### src/rtl/ball_physics.sv
// ball_physics
//   Game-state and ball-kinematics engine feeding the frame renderer.
//   Once per frame_tick it advances the ball under gravity and resolves
//   player hits, side walls, ceiling, net and floor. It also runs the
//   serve / point-pause / game-over sequencing and keeps both scores.
//
// Ports
//   clk           system clock (same domain as the renderer)
//   reset_n       asynchronous active-low reset
//   frame_tick    one-cycle pulse per frame, after the visible area
//   start         one-cycle pulse, starts play from IDLE or GAMEOVER
//   player_cover  renderer flag: ball overlapped P1 this frame
//   COM_cover     renderer flag: ball overlapped P2 this frame
//   ball_x/ball_y ball top-left corner, registered
//   p1_score/p2_score  0..WIN_SCORE, registered
//   score_evt     one-cycle pulse on the cycle a score changes
//   game_over     high in GAMEOVER
//   winner        0 = P1, 1 = P2, valid while game_over is high
module ball_physics #(
  parameter int GRAVITY      = 1,
  parameter int VY_MAX       = 15,
  parameter int HIT_VY       = -14,
  parameter int HIT_VX       = 6,
  parameter int BALL_SZ      = 80,
  parameter int X_MAX        = 560,
  parameter int FLOOR_Y      = 400,
  parameter int NET_L        = 314,
  parameter int NET_R        = 326,
  parameter int NET_TOP      = 300,
  parameter int PAUSE_FRAMES = 60,
  parameter int WIN_SCORE    = 9,
  parameter int SERVE1_X     = 120,
  parameter int SERVE2_X     = 440,
  parameter int SERVE_Y      = 40
) (
  input  logic       clk,
  input  logic       reset_n,
  input  logic       frame_tick,
  input  logic       start,
  input  logic       player_cover,
  input  logic       COM_cover,
  output logic [9:0] ball_x,
  output logic [9:0] ball_y,
  output logic [3:0] p1_score,
  output logic [3:0] p2_score,
  output logic       score_evt,
  output logic       game_over,
  output logic       winner
);

  localparam logic signed [11:0] GRAV_S    = 12'(GRAVITY);
  localparam logic signed [11:0] VY_MAX_S  = 12'(VY_MAX);
  localparam logic signed [11:0] HIT_VY_S  = 12'(HIT_VY);
  localparam logic signed [11:0] HIT_VX_S  = 12'(HIT_VX);
  localparam logic signed [11:0] BALL_S    = 12'(BALL_SZ);
  localparam logic signed [11:0] X_MAX_S   = 12'(X_MAX);
  localparam logic signed [11:0] FLOOR_S   = 12'(FLOOR_Y);
  localparam logic signed [11:0] NET_L_S   = 12'(NET_L);
  localparam logic signed [11:0] NET_R_S   = 12'(NET_R);
  localparam logic signed [11:0] NET_TOP_S = 12'(NET_TOP);
  // Ball half-width and court centre line, used for side decisions.
  localparam logic signed [11:0] HALF_S    = 12'(BALL_SZ / 2);
  localparam logic signed [11:0] MID_S     = 12'((X_MAX + BALL_SZ) / 2);
  localparam logic [3:0]         WIN_S     = 4'(WIN_SCORE);
  localparam logic [6:0]         PAUSE_END = 7'(PAUSE_FRAMES - 1);

  typedef enum logic [1:0] {S_IDLE, S_PLAY, S_POINT, S_GAMEOVER} state_t;

  state_t            state, state_next;
  logic signed [11:0] vx, vx_next, vy, vy_next;
  logic [9:0]        ball_x_next, ball_y_next;
  logic [3:0]        p1_next, p2_next;
  logic              score_evt_next, game_over_next, winner_next;
  logic [6:0]        pause_cnt, pause_next;
  logic              serve, serve_next;  // 0 = P1 serves, 1 = P2 serves

  logic signed [11:0] cur_x, cur_y;
  logic signed [11:0] pvx, pvy, nx, ny, abs_vx;
  logic              land, land_left;

  assign cur_x = $signed({2'b00, ball_x});
  assign cur_y = $signed({2'b00, ball_y});

  // One physics step, evaluated every cycle but only committed on a
  // frame_tick while in PLAY.
  always_comb begin : physics
    pvx       = vx;
    pvy       = vy;
    nx        = '0;
    ny        = '0;
    abs_vx    = '0;
    land      = 1'b0;
    land_left = 1'b0;

    // Hits only count while not rising, so a ball still overlapping a
    // paddle after a hit is not struck again.
    if (!vy[11] && (player_cover || COM_cover)) begin
      pvy = HIT_VY_S;
      if (player_cover && COM_cover) pvx = '0;
      else if (player_cover)         pvx = HIT_VX_S;
      else                           pvx = -HIT_VX_S;
    end else begin
      pvy = vy + GRAV_S;
      if (pvy > VY_MAX_S) pvy = VY_MAX_S;
    end

    nx = cur_x + pvx;
    ny = cur_y + pvy;

    if (nx < 0) begin
      nx  = '0;
      pvx = -pvx;
    end else if (nx > X_MAX_S) begin
      nx  = X_MAX_S;
      pvx = -pvx;
    end

    if (ny < 0) begin
      ny  = '0;
      pvy = '0;
    end

    // Net: push the ball back to the side its previous centre was on.
    abs_vx = pvx[11] ? -pvx : pvx;
    if ((ny + BALL_S > NET_TOP_S) && (nx < NET_R_S) && (nx + BALL_S > NET_L_S)) begin
      if (cur_x + HALF_S < MID_S) begin
        nx  = NET_L_S - BALL_S;
        pvx = -abs_vx;
      end else begin
        nx  = NET_R_S;
        pvx = abs_vx;
      end
    end

    land      = (ny >= FLOOR_S);
    land_left = (nx + HALF_S < MID_S);
  end

  always_comb begin : next_state
    state_next     = state;
    ball_x_next    = ball_x;
    ball_y_next    = ball_y;
    vx_next        = vx;
    vy_next        = vy;
    p1_next        = p1_score;
    p2_next        = p2_score;
    score_evt_next = 1'b0;
    game_over_next = game_over;
    winner_next    = winner;
    pause_next     = pause_cnt;
    serve_next     = serve;

    case (state)
      S_IDLE: begin
        if (start) state_next = S_PLAY;
      end

      S_PLAY: begin
        if (frame_tick) begin
          ball_x_next = nx[9:0];
          ball_y_next = ny[9:0];
          vx_next     = pvx;
          vy_next     = pvy;
          if (land) begin
            ball_y_next    = 10'(FLOOR_Y);
            vx_next        = '0;
            vy_next        = '0;
            score_evt_next = 1'b1;
            pause_next     = '0;
            state_next     = S_POINT;
            // Landing on the left half is P2's point, and the scorer serves.
            if (land_left) begin
              p2_next    = (p2_score == WIN_S) ? p2_score : p2_score + 4'd1;
              serve_next = 1'b1;
            end else begin
              p1_next    = (p1_score == WIN_S) ? p1_score : p1_score + 4'd1;
              serve_next = 1'b0;
            end
          end
        end
      end

      S_POINT: begin
        if (frame_tick) begin
          if (pause_cnt == PAUSE_END) begin
            pause_next = '0;
            if (p1_score == WIN_S || p2_score == WIN_S) begin
              state_next     = S_GAMEOVER;
              game_over_next = 1'b1;
              winner_next    = (p2_score == WIN_S);
            end else begin
              ball_x_next = serve ? 10'(SERVE2_X) : 10'(SERVE1_X);
              ball_y_next = 10'(SERVE_Y);
              vx_next     = '0;
              vy_next     = '0;
              state_next  = S_PLAY;
            end
          end else begin
            pause_next = pause_cnt + 7'd1;
          end
        end
      end

      S_GAMEOVER: begin
        if (start) begin
          p1_next        = '0;
          p2_next        = '0;
          serve_next     = 1'b0;
          ball_x_next    = 10'(SERVE1_X);
          ball_y_next    = 10'(SERVE_Y);
          vx_next        = '0;
          vy_next        = '0;
          game_over_next = 1'b0;
          winner_next    = 1'b0;
          state_next     = S_PLAY;
        end
      end

      default: state_next = S_IDLE;
    endcase
  end

  always_ff @(posedge clk or negedge reset_n) begin
    if (!reset_n) begin
      state     <= S_IDLE;
      ball_x    <= 10'(SERVE1_X);
      ball_y    <= 10'(SERVE_Y);
      vx        <= '0;
      vy        <= '0;
      p1_score  <= '0;
      p2_score  <= '0;
      score_evt <= 1'b0;
      game_over <= 1'b0;
      winner    <= 1'b0;
      pause_cnt <= '0;
      serve     <= 1'b0;
    end else begin
      state     <= state_next;
      ball_x    <= ball_x_next;
      ball_y    <= ball_y_next;
      vx        <= vx_next;
      vy        <= vy_next;
      p1_score  <= p1_next;
      p2_score  <= p2_next;
      score_evt <= score_evt_next;
      game_over <= game_over_next;
      winner    <= winner_next;
      pause_cnt <= pause_next;
      serve     <= serve_next;
    end
  end

endmodule

### config.mk
export PLATFORM = ihp-sg13g2
export DESIGN_NAME = ball_physics
export DESIGN_NICKNAME = d
export VERILOG_FILES = /design/src/rtl/ball_physics.sv
export SDC_FILE = /design/constraint.sdc
export NUM_CORES = 1
export LEC_CHECK = 0
export ABC_AREA = 1
export BUFFER_PORTS_ARGS = -buffer_cell sg13g2_buf_4
export CORE_MARGIN = 20
export CORE_UTILIZATION = 63
export CTS_BUF_LIST = sg13g2_buf_8
export CTS_CLUSTER_SIZE = 5
export DETAILED_ROUTE_END_ITERATION = 10
export PLACE_DENSITY = 0.82
export SLEW_MARGIN = 20
export SYNTH_ARGS = -nofsm -noshare
export SYNTH_HDL_FRONTEND = slang
export SYNTH_SLANG_ARGS = --single-unit
### constraint.sdc
create_clock -name clk -period 3.7 [get_ports clk]
set_input_delay 0.37 -clock clk [delete_from_list [all_inputs] [get_ports clk]]
set_output_delay 0.37 -clock clk [all_outputs]
set_load 0.01 [all_outputs]
==> impl_metrics.json, run 1 <==
{
  "synth_nets": 719,
  "ys_types": 32,
  "r2r-end": "p2_score[2]$_DFFE_PN0P_",
  "rsz0062_at_grt": "true",
  "hold_depth": 2,
  "crit_path_max_fanout": 7,
  "p_int_mw": 2.39,
  "skew_ns": 0.00282,
  "drtIter0Drc": 372,
  "grt_pass1_wl_um": 29200,
  "clock_path_buffers": 2,
  "cts_hold_buf": 0,
  "total_power_mw": 3.99,
  "cts_root_buf": "buf_8",
  "wirelength_um": 19500,
  "clk_latency_ns": 0.23,
  "synth_warnings": 1,
  "nFillCells": 596,
  "numClockSinks": 63,
  "critPathLaunchType": "register",
  "worst_slack_ns": -0.0331,
  "drtAntennaViolNets": 0,
  "design_area_um2": 10400,
  "wl_metal3_um": 8250,
  "yosys-top-cells-count": "nand2_1 (147), inv_1 (93), o21ai_1 (73), dfrbpq_1 (63), nor2_1 (63)",
  "clockPowerShare_pct": 13.5,
  "nets": 851,
  "die_height_um": 158,
  "tap_cells": 0,
  "htreeDepth": 4,
  "fmax_mhz": 268,
  "cp.arrival_ns": 3.84,
  "switchingPower_mw": 1.60,
  "cts_buffers": 17,
  "setup_violations": 2,
  "p_sw_share_pct": 40.0,
  "r2r_cells": 40,
  "die_w_um": 158,
  "power.density_nw_per_um2": 386,
  "period_needed_ns": 3.73,
  "fp.dieArea_um2": 24900,
  "vias": 5302,
  "maxSlewViolCount": 0,
  "r2r_slack_ns": -0.03,
  "synthCells": 713,
  "end_kind": "register",
  "reg2reg_from": "vy[2]$_DFFE_PN0P_",
  "place_hpwl_um": 14000,
  "avgSynthCellArea_um2": 12.3,
  "first_pass_iters": 4,
  "fanout_violations": 1,
  "grt_usage_pct": 10.2,
  "synth_top_cell_by_area": "dfrbpq_1",
  "whs_ns": 0.290,
  "finalHoldViolCount": 0,
  "hold_path_class": "register to register",
  "hp-start": "vx[0]$_DFFE_PN0P_",
  "peakVddDrop_mv": 6.02,
  "crit_slowest_cell": "dfrbpq_1",
  "p_leak_nw": 254,
  "clk_pin_slew_ns": 0.03,
  "area_growth_pct": 18.2,
  "layout_worst_path_cycle_share_pct": 101,
  "grt_pass1_vias": 4890,
  "required_ns": 3.81,
  "cpMostUsedCell": "nand2_2",
  "wl_per_cell_um": 23.1,
  "seq_power_share_pct": 33.7,
  "tritoncts": "done",
  "place_congestion": 0.500,
  "grt_start_max_net_pins": 17,
  "yosys-top-cells-area": "dfrbpq_1 (35%), nand2_1 (12%), o21ai_1 (7.6%)",
  "synthFlopType": "dfrbpq_1",
  "stdcell_count": 844,
  "drc": 0,
  "place_inst": 779,
  "drv_cap": 0,
  "antenna_found_initial": 0,
  "synth_most_common_cell": "nand2_1",
  "drt-metal2-wl_um": 9400,
  "min_to": "vx[0]$_DFFE_PN0P_",
  "tightest_slew_ns": 0.357,
  "io_pins": 37,
  "ys_seq_elements": 63,
  "drive_gt1_share_pct": 18.1,
  "dr_wl_metal4_um": 1790,
  "place_area_um2": 9460,
  "combPwrFrac_pct": 52.8,
  "num_antenna_cells": 0,
  "synth.top_cell.area_share_pct": 35.3,
  "status": "finished, violations left",
  "coreArea_um2": 13300,
  "syn_area_um2": 8750,
  "rows": 30,
  "port_buffers": 35,
  "slew_headroom_pct": 85.7,
  "grt_overflow": 0,
  "viasPerCell": 6.28,
  "crit_type": "register to register",
  "yosysSeqAreaShare_pct": 35.3,
  "violations": "max-fanout violations, negative setup slack",
  "max_stage_delay_ns": 0.22,
  "initial_utilization_pct": 65.6
}
-- logic make-up (layout without fill, tap and decap cells) --
kind of cell | count (synthesis) | count (layout) | share of synthesized area [%]
AO/OA/AOI/OAI | 132 | 132 | 14.2
buffers and inverters | 115 | 246 | 8.02
multiplexers | 5 | 5 | 1.04
flip-flops | 63 | 63 | 35.3
AND/OR/NAND/NOR | 354 | 354 | 34.2
XOR/XNOR | 43 | 43 | 7.13
other | 1 | 1 | 0.0829
-- repair_timing --
action                     CTS  global route
setup buffers                0            47
resized for setup            0            38
setup endpoints to repair    0            47
-- worst max-delay path: cells and delay by family, from the launching register on --
kind | cells | cell delay, ns
AOI/OAI and AO/OA | 2 | 0.21
xor gates and xnor gates | 2 | 0.31
DFF | 1 | 0.22
and+or+nand+nor | 32 | 2.49
buffers and inverters | 4 | 0.38
-- worst max path at each step --
stage | start | end | slack, ns | depth (start not counted)
4_1_cts | vy[0]$_DFFE_PN0P_ | p2_score[1]$_DFFE_PN0P_ | 0.01 | 36
2_1_floorplan | player_cover | p1_score[0]$_DFFE_PN0P_ | 0.44 | 40
6_report | vy[2]$_DFFE_PN0P_ | p2_score[2]$_DFFE_PN0P_ | -0.03 | 40
3_3_place_gp | player_cover | p2_score[3]$_DFFE_PN0P_ | 0.17 | 41
3_5_place_dp | player_cover | p2_score[1]$_DFFE_PN0P_ | -0.03 | 41
5_1_grt | vy[1]$_DFFE_PN0P_ | p2_score[1]$_DFFE_PN0P_ | -0.30 | 42
-- sequential cells by signal, summed over array words and instances, names as in the netlist --
| register | flops |
|---|---|
| vx | 12 |
| score_evt | 1 |
| state | 2 |
| game_over | 1 |
| pause_cnt | 7 |
| winner | 1 |
| ball_y | 9 |
| p1_score | 4 |
| vy | 11 |
| p2_score | 4 |
| serve | 1 |
| ball_x | 10 |
-- layout make-up --
cell class                 instances  area (um2)  area share (%)
sequential                        63        3090            29.9
tie                                1        7.26          0.0701
timing repair buffer             126        1210            11.7
clock buffer                      17         401            3.87
multi-input combinational        534        5050            48.8
clock inverter                     1        5.44          0.0526
inverter                         102         581            5.61
-- layout by cell type, fill, tap and decap left out, drive strengths merged --
cell,netlist,final
xnor2,37,37
and2,1,1
nor4,1,1
dfrbpq,63,63
mux2,5,5
and3,5,5
nand4,6,6
inv,102,103
xor2,6,6
o21ai,73,73
a21o,7,7
nand2,184,184
nor2b,13,13
nor2,75,75
nand2b,9,9
a21oi,48,48
nand3b,5,5
buf,13,143
nor3,19,19
nand3,36,36
tielo,1,1
a22oi,4,4
-- through the flow --
stage / TNS, ns / util [%] / worst slack (ns)
6_report: -0.0611 / 77.6 / -0.0331
5_1_grt: -5.18 / 77.6 / -0.300
4_1_cts: 0 / 74.0 / 0.0101
3_5_place_dp: -0.172 / 70.9 / -0.0350
3_3_place_gp: 0 / 70.9 / 0.170
2_1_floorplan: 0 / - / 0.435
-- power by group through the flow --
| stage | Sequential, mW | Combinational, mW | Clock, mW |
|---|---|---|---|
| 6_report | 1.35 | 2.11 | 0.538 |
| 2_1_floorplan | 1.33 | 1.37 | 0 |
| 5_1_grt | 1.37 | 2.30 | 0.571 |
| 3_3_place_gp | 1.34 | 1.82 | 0 |
| 4_1_cts | 1.34 | 1.90 | 0.543 |
| 3_5_place_dp | 1.35 | 1.89 | 0 |
-- per-layer routing --
layer / track usage (%) / share of wire [%] / vias to the layer above
Metal5: 0 / 0.25 / -
Metal4: 0.317 / 9.2 / 5
Metal3: 16.5 / 42 / 318
Metal2: 25.0 / 48 / 2395
Metal1: - / - / 2584
(Power assumes the default switching activity.)
==> run 2, diff against run 1 <==
--- a/config.mk
+++ b/config.mk
@@ -5,10 +5,10 @@
 export SDC_FILE = /design/constraint.sdc
 export NUM_CORES = 1
 export LEC_CHECK = 0
-export ABC_AREA = 1
+export ABC_AREA = 0
 export BUFFER_PORTS_ARGS = -buffer_cell sg13g2_buf_4
 export CORE_MARGIN = 20
-export CORE_UTILIZATION = 63
+export CORE_UTILIZATION = 64
 export CTS_BUF_LIST = sg13g2_buf_8
 export CTS_CLUSTER_SIZE = 5
 export DETAILED_ROUTE_END_ITERATION = 10
==> run 2 against run 1 <==
Effect of this change: the run ends with max-fanout violations unresolved; sequential power grew 10%; via count grew 32%; hold slack gained 0.011 ns.
==> impl_metrics.json, run 2 <==
{
  "dr_wl_metal4_um": 2390,
  "fp.dieArea_um2": 30200,
  "reg.largest.list": "vx: 12 flops, vy: 11 flops, ball_x: 10 flops",
  "hold_path_class": "register to register",
  "vias": 6986,
  "crit_type": "register to register",
  "grt_pass1_wl_um": 40900,
  "finalHoldViolCount": 0,
  "cp.arrival_ns": 3.56,
  "startpoint": "vy[11]$_DFFE_PN0P_",
  "peakVddDrop_mv": 12.9,
  "place_congestion": 0.510,
  "io_pins": 37,
  "power.density_nw_per_um2": 448,
  "wirelength_um": 25600,
  "first_pass_iters": 5,
  "place_hpwl_um": 20000,
  "grt_pass1_vias": 6291,
  "tritoncts": "done",
  "synth_most_common_cell": "o21ai_1",
  "p_leak_nw": 390,
  "grt_overflow": 0,
  "viasPerCell": 7.38,
  "ys_types": 41,
  "hp-start": "winner$_DFFE_PN0P_",
  "numClockSinks": 63,
  "cts_root_buf": "buf_8",
  "die_height_um": 174,
  "fanout_violations": 1,
  "synthFlopType": "dfrbpq_1",
  "grt_start_max_net_pins": 17,
  "reg2reg_from": "vy[11]$_DFFE_PN0P_",
  "initial_utilization_pct": 66.8,
  "layout_worst_path_cycle_share_pct": 93.7,
  "clk_latency_ns": 0.23,
  "design_area_um2": 11900,
  "synthCells": 914,
  "final_common_cell": "o21ai_1",
  "syn_area_um2": 11500,
  "yosys-top-cells-area": "dfrbpq_1 (27%), o21ai_1 (8.0%), nand2_1 (5.3%)",
  "drive_gt1_share_pct": 8.46,
  "area_growth_pct": 3.97,
  "status": "finished, violations left",
  "antenna_found_initial": 0,
  "htreeDepth": 4,
  "synth_top_cell_by_area": "dfrbpq_1",
  "critPathLaunchType": "register",
  "fin_util_pct": 69.5,
  "yosysSeqAreaShare_pct": 26.9,
  "rows": 34,
  "violations": "max-fanout violations",
  "registers.top_by_ff_count": "vx",
  "maxSlewViolCount": 0,
  "yosys-top-cells-count": "o21ai_1 (101), nand2_1 (83), dfrbpq_1 (63), nor2_1 (63), nand3_1 (60)",
  "final_cell_mix": "o21ai_1 (101), nand2_1 (83), buf_1 (68)",
  "place_area_um2": 11400,
  "hold_depth": 2,
  "end_kind": "register",
  "coreArea_um2": 17100,
  "wl_per_cell_um": 27.1,
  "wl_metal3_um": 10500,
  "nets": 953,
  "setup_violations": 0,
  "drtIter0Drc": 693,
  "crit_path_max_fanout": 8,
  "rsz0062_at_grt": "false",
  "fmax_mhz": 289,
  "avgSynthCellArea_um2": 12.5,
  "tightest_slew_ns": 0.408,
  "clk_pin_slew_ns": 0.03,
  "port_buffers": 35,
  "drt-metal2-wl_um": 12700,
  "cts_hold_buf": 0,
  "period_needed_ns": 3.47,
  "drc": 0,
  "clock_path_buffers": 2,
  "cts_buffers": 17,
  "slew_headroom_pct": 83.7,
  "die_w_um": 174,
  "r2r_slack_ns": 0.23,
  "skew_ns": 0.00596,
  "ys_seq_elements": 63,
  "top_layer": "Metal5",
  "synth_nets": 920,
  "drv_cap": 0,
  "r2r_cells": 20,
  "synth_warnings": 1,
  "num_antenna_cells": 0,
  "r2r-end": "vx[5]$_DFFE_PN0P_",
  "min_to": "winner$_DFFE_PN0P_",
  "drtAntennaViolNets": 0,
  "synth.top_cell.area_share_pct": 26.9,
  "grt_usage_pct": 11.3,
  "largest_reg_flops": 12,
  "required_ns": 3.80,
  "tap_cells": 0
}
-- run 2: worst max-delay path by stage --
stage                                    endpoint  slack (ns)  depth (start not counted)
final                           vx[5]$_DFFE_PN0P_        0.23                         20
after global routing            vx[5]$_DFFE_PN0P_        0.04                         20
after CTS                       vx[5]$_DFFE_PN0P_        0.13                         15
after detailed placement        vx[5]$_DFFE_PN0P_       -0.02                         18
after global placement          vx[6]$_DFFE_PN0P_        0.14                         17
after floorplan           p1_score[3]$_DFFE_PN0P_        0.85                         20
-- run 2: kinds of logic (layout without fill, tap and decap cells) --
family | Yosys count | in the layout | synth area share [%]
other cells | 1 | 1 | 0.0633
mux | 13 | 13 | 2.06
simple gates | 408 | 408 | 32.5
flops | 63 | 63 | 26.9
xor+xnor | 46 | 46 | 5.83
buf+inv | 147 | 179 | 11.4
compound gates | 236 | 236 | 21.3
-- run 2: area by class of cell --
class	count	area (um2)
multi-input combinational	703	7070
tie	1	7.26
clock buffer	17	401
clock inverter	1	5.44
fill	873	5230
timing repair buffer	109	1060
sequential	63	3090
inverter	52	285
-- run 2: metal layers --
layer   up-vias  GRT usage [%]
Metal5        -              0
Metal4        9          0.224
Metal3      450           15.9
Metal2     3233           30.9
Metal1     3294              -
-- run 2: stage by stage --
step | worst slack, ns | power, mW | TNS (ns) | cells | hold slack [ns]
2_1_floorplan | 0.854 | 4.00 | 0 | 914 | 0.270
3_3_place_gp | 0.143 | 4.51 | 0 | 916 | 0.281
3_5_place_dp | -0.0184 | 4.65 | -0.0236 | 916 | 0.285
4_1_cts | 0.130 | 5.21 | 0 | 934 | 0.301
5_1_grt | 0.0380 | 5.70 | 0 | 946 | 0.320
6_report | 0.234 | 5.34 | 0 | 946 | 0.301
-- run 2: worst max-delay path, stage by stage, from the launching register on --
cell and delay (ns):
dfrbpq_1 0.25, inv_1 0.19, buf_1 0.21, a21oi_1 0.15, nor2_1 0.24, a221oi_1 0.15
buf_2 0.14, buf_1 0.08, or3_1 0.14, a221oi_1 0.34, and4_1 0.24, o21ai_1 0.06
nand4_1 0.07, buf_1 0.16, nand2_1 0.09, buf_1 0.16, buf_2 0.16, a21oi_2 0.16
buf_1 0.18, or2_1 0.11, nand3_1 0.07
-- run 2: where the power goes --
| group | switching [mW] | internal (mW) |
|---|---|---|
| Sequential | 0.210 | 1.28 |
| Combinational | 2.03 | 1.28 |
| Clock | 0.206 | 0.334 |
-- run 2: timing repair --
item,4_1_cts,5_1_grt
setup endpoints to repair,0,24
setup buffers,0,12
resized for setup,0,1
==> run 3, diff against run 2 <==
--- a/config.mk
+++ b/config.mk
@@ -7,12 +7,13 @@
 export LEC_CHECK = 0
 export ABC_AREA = 0
 export BUFFER_PORTS_ARGS = -buffer_cell sg13g2_buf_4
+export CORE_ASPECT_RATIO = 1.75
 export CORE_MARGIN = 20
-export CORE_UTILIZATION = 64
+export CORE_UTILIZATION = 55
 export CTS_BUF_LIST = sg13g2_buf_8
 export CTS_CLUSTER_SIZE = 5
 export DETAILED_ROUTE_END_ITERATION = 10
-export PLACE_DENSITY = 0.82
+export PLACE_DENSITY = 0.71
 export SLEW_MARGIN = 20
 export SYNTH_ARGS = -nofsm -noshare
 export SYNTH_HDL_FRONTEND = slang
==> run 3 against run 2 <==
Effect of this change: via count up 0.47%; largest cell class unchanged; critical path depth down 4; die area up 14%; combinational power down 1%; the flow still finishes with violations (max-fanout violations); maximum frequency down 0.58%; hold slack worse by 0.017 ns.
==> impl_metrics.json, run 3 (synthesis gave the netlist of run 2 again) <==
{
  "coreArea_um2": 20200,
  "grt_pass1_vias": 6231,
  "status": "finished, violations left",
  "drtAntennaViolNets": 0,
  "tap_cells": 0,
  "grt_start_max_net_pins": 17,
  "final_common_cell": "o21ai_1",
  "r2r-end": "p1_score[2]$_DFFE_PN0P_",
  "whs_ns": 0.284,
  "fin_util_pct": 58.8,
  "drtIter0Drc": 590,
  "place_inst": 917,
  "clk_latency_ns": 0.23,
  "final_cell_mix": "o21ai_1 (101), nand2_1 (83), buf_1 (65)",
  "first_pass_iters": 5,
  "layout_worst_path_cycle_share_pct": 94.2,
  "skew_ns": 0.00477,
  "finalHoldViolCount": 0,
  "stdcell_count": 942,
  "total_power_mw": 5.29,
  "die_w_um": 149,
  "num_antenna_cells": 0,
  "area_growth_pct": 3.59,
  "end_kind": "register",
  "tns_ns": 0,
  "hold_path_class": "register to register",
  "drv_cap": 0,
  "viasPerCell": 7.45,
  "initial_utilization_pct": 56.8,
  "critPathLaunchType": "register",
  "grt_usage_pct": 10.2,
  "crit_slowest_cell": "o21ai_1",
  "drive_gt1_share_pct": 8.28,
  "startpoint": "vy[1]$_DFFE_PN0P_",
  "wl_per_cell_um": 27.6,
  "cts_root_buf": "buf_8",
  "period_needed_ns": 3.49,
  "place_congestion": 0.540,
  "required_ns": 3.79,
  "r2r_slack_ns": 0.21,
  "cpMostUsedCell": "a221oi_1",
  "vias": 7019,
  "peakVddDrop_mv": 6.95,
  "fp.dieArea_um2": 34400,
  "fmax_mhz": 287,
  "setup_violations": 0,
  "slew_headroom_pct": 82.1,
  "grt_pass1_wl_um": 41100,
  "rows": 49,
  "crit_chain": "buf_1 -> and4_1 -> xnor2_1 -> xnor2_1 -> a221oi_1 -> inv_1 -> o21ai_1 -> nand4_1 -> nand4_1 -> nor2b_1 -> a221oi_1 -> or3_1 -> a221oi_1 -> buf_1 -> nor4_2 -> nand3b_1",
  "power.density_nw_per_um2": 446,
  "max_stage_delay_ns": 0.39,
  "wirelength_um": 26000,
  "antenna_found_initial": 0,
  "htreeDepth": 4,
  "reg.largest.list": "vx: 12 flops, vy: 11 flops, ball_x: 10 flops",
  "cts_buffers": 17,
  "grt_overflow": 0,
  "p_leak_nw": 575,
  "crit_type": "register to register",
  "nFillCells": 1154,
  "tritoncts": "done",
  "io_pins": 37,
  "clock_path_buffers": 2,
  "port_buffers": 35,
  "die_height_um": 231,
  "crit_path_max_fanout": 8,
  "critPathCapture": "p1_score[2]$_DFFE_PN0P_",
  "fanout_violations": 1,
  "numClockSinks": 63,
  "r2r_cells": 16,
  "largest_reg_flops": 12,
  "registers.top_by_ff_count": "vx",
  "reg2reg_from": "vy[1]$_DFFE_PN0P_",
  "nets": 949,
  "place_hpwl_um": 20700,
  "clk_pin_slew_ns": 0.03,
  "cp.arrival_ns": 3.58,
  "tightest_slew_ns": 0.449,
  "violations": "max-fanout violations",
  "maxSlewViolCount": 0,
  "drc": 0
}
==> run 3: cell count changes in the layout (fill, tap and decap cells not counted) <==
| cell | delta |
|---|---|
| nor3_2 | -1 |
| buf_4 | -1 |
| buf_1 | -3 |
| nor3_1 | +1 |
==> run 3: area by class of cell <==
class | count | area [um2] | area share [%]
timing repair buffer | 105 | 1030 | 8.63
multi-input combinational | 703 | 7070 | 59.5
sequential | 63 | 3090 | 26.0
tie | 1 | 7.26 | 0.0611
clock buffer | 17 | 401 | 3.38
inverter | 52 | 285 | 2.40
clock inverter | 1 | 5.44 | 0.0458
==> run 3: what timing repair did <==
| item | 4_1_cts | 5_1_grt |
|---|---|---|
| setup buffers | 0 | 7 |
| hold buffers | 0 | 0 |
| gates resized for setup | 0 | 0 |
| endpoints found under the setup margin | 0 | 14 |
==> run 3: power by group <==
part	total, mW	switching (mW)	internal [mW]
registers	1.49	0.213	1.28
clock network	0.535	0.201	0.334
logic	3.27	2.00	1.27
==> run 3: critical path: cells and delay by family, from the launching register on <==
kind | cells | cell delay [ns]
XOR/XNOR | 2 | 0.23
flip-flops | 1 | 0.22
buffers and inverters | 3 | 0.48
AND/OR/NAND/NOR | 7 | 1.32
AO/OA/AOI/OAI | 4 | 1.11
==> run 3: through the flow <==
stage	cell area, um2	worst slack, ns
after floorplan	11500	0.854
after global placement	11400	0.171
after detailed placement	11400	0.122
after CTS	11800	0.147
after global routing	11900	-0.0142
final	11900	0.214
==> run 3: how the worst min path moves through the flow <==
stage,slack [ns],cells after the start,from,to
after CTS,0.29,2,winner$_DFFE_PN0P_,winner$_DFFE_PN0P_
after global routing,0.31,2,serve$_DFFE_PN0P_,serve$_DFFE_PN0P_
final,0.28,2,winner$_DFFE_PN0P_,winner$_DFFE_PN0P_
after detailed placement,0.28,2,winner$_DFFE_PN0P_,winner$_DFFE_PN0P_
after floorplan,0.27,2,serve$_DFFE_PN0P_,serve$_DFFE_PN0P_
after global placement,0.28,2,winner$_DFFE_PN0P_,winner$_DFFE_PN0P_
==> run 3: layer usage <==
layer	global-route usage, %	wire (um)
Metal5	0	19
Metal4	1.60	3340
Metal3	12.6	9380
Metal2	28.6	13200
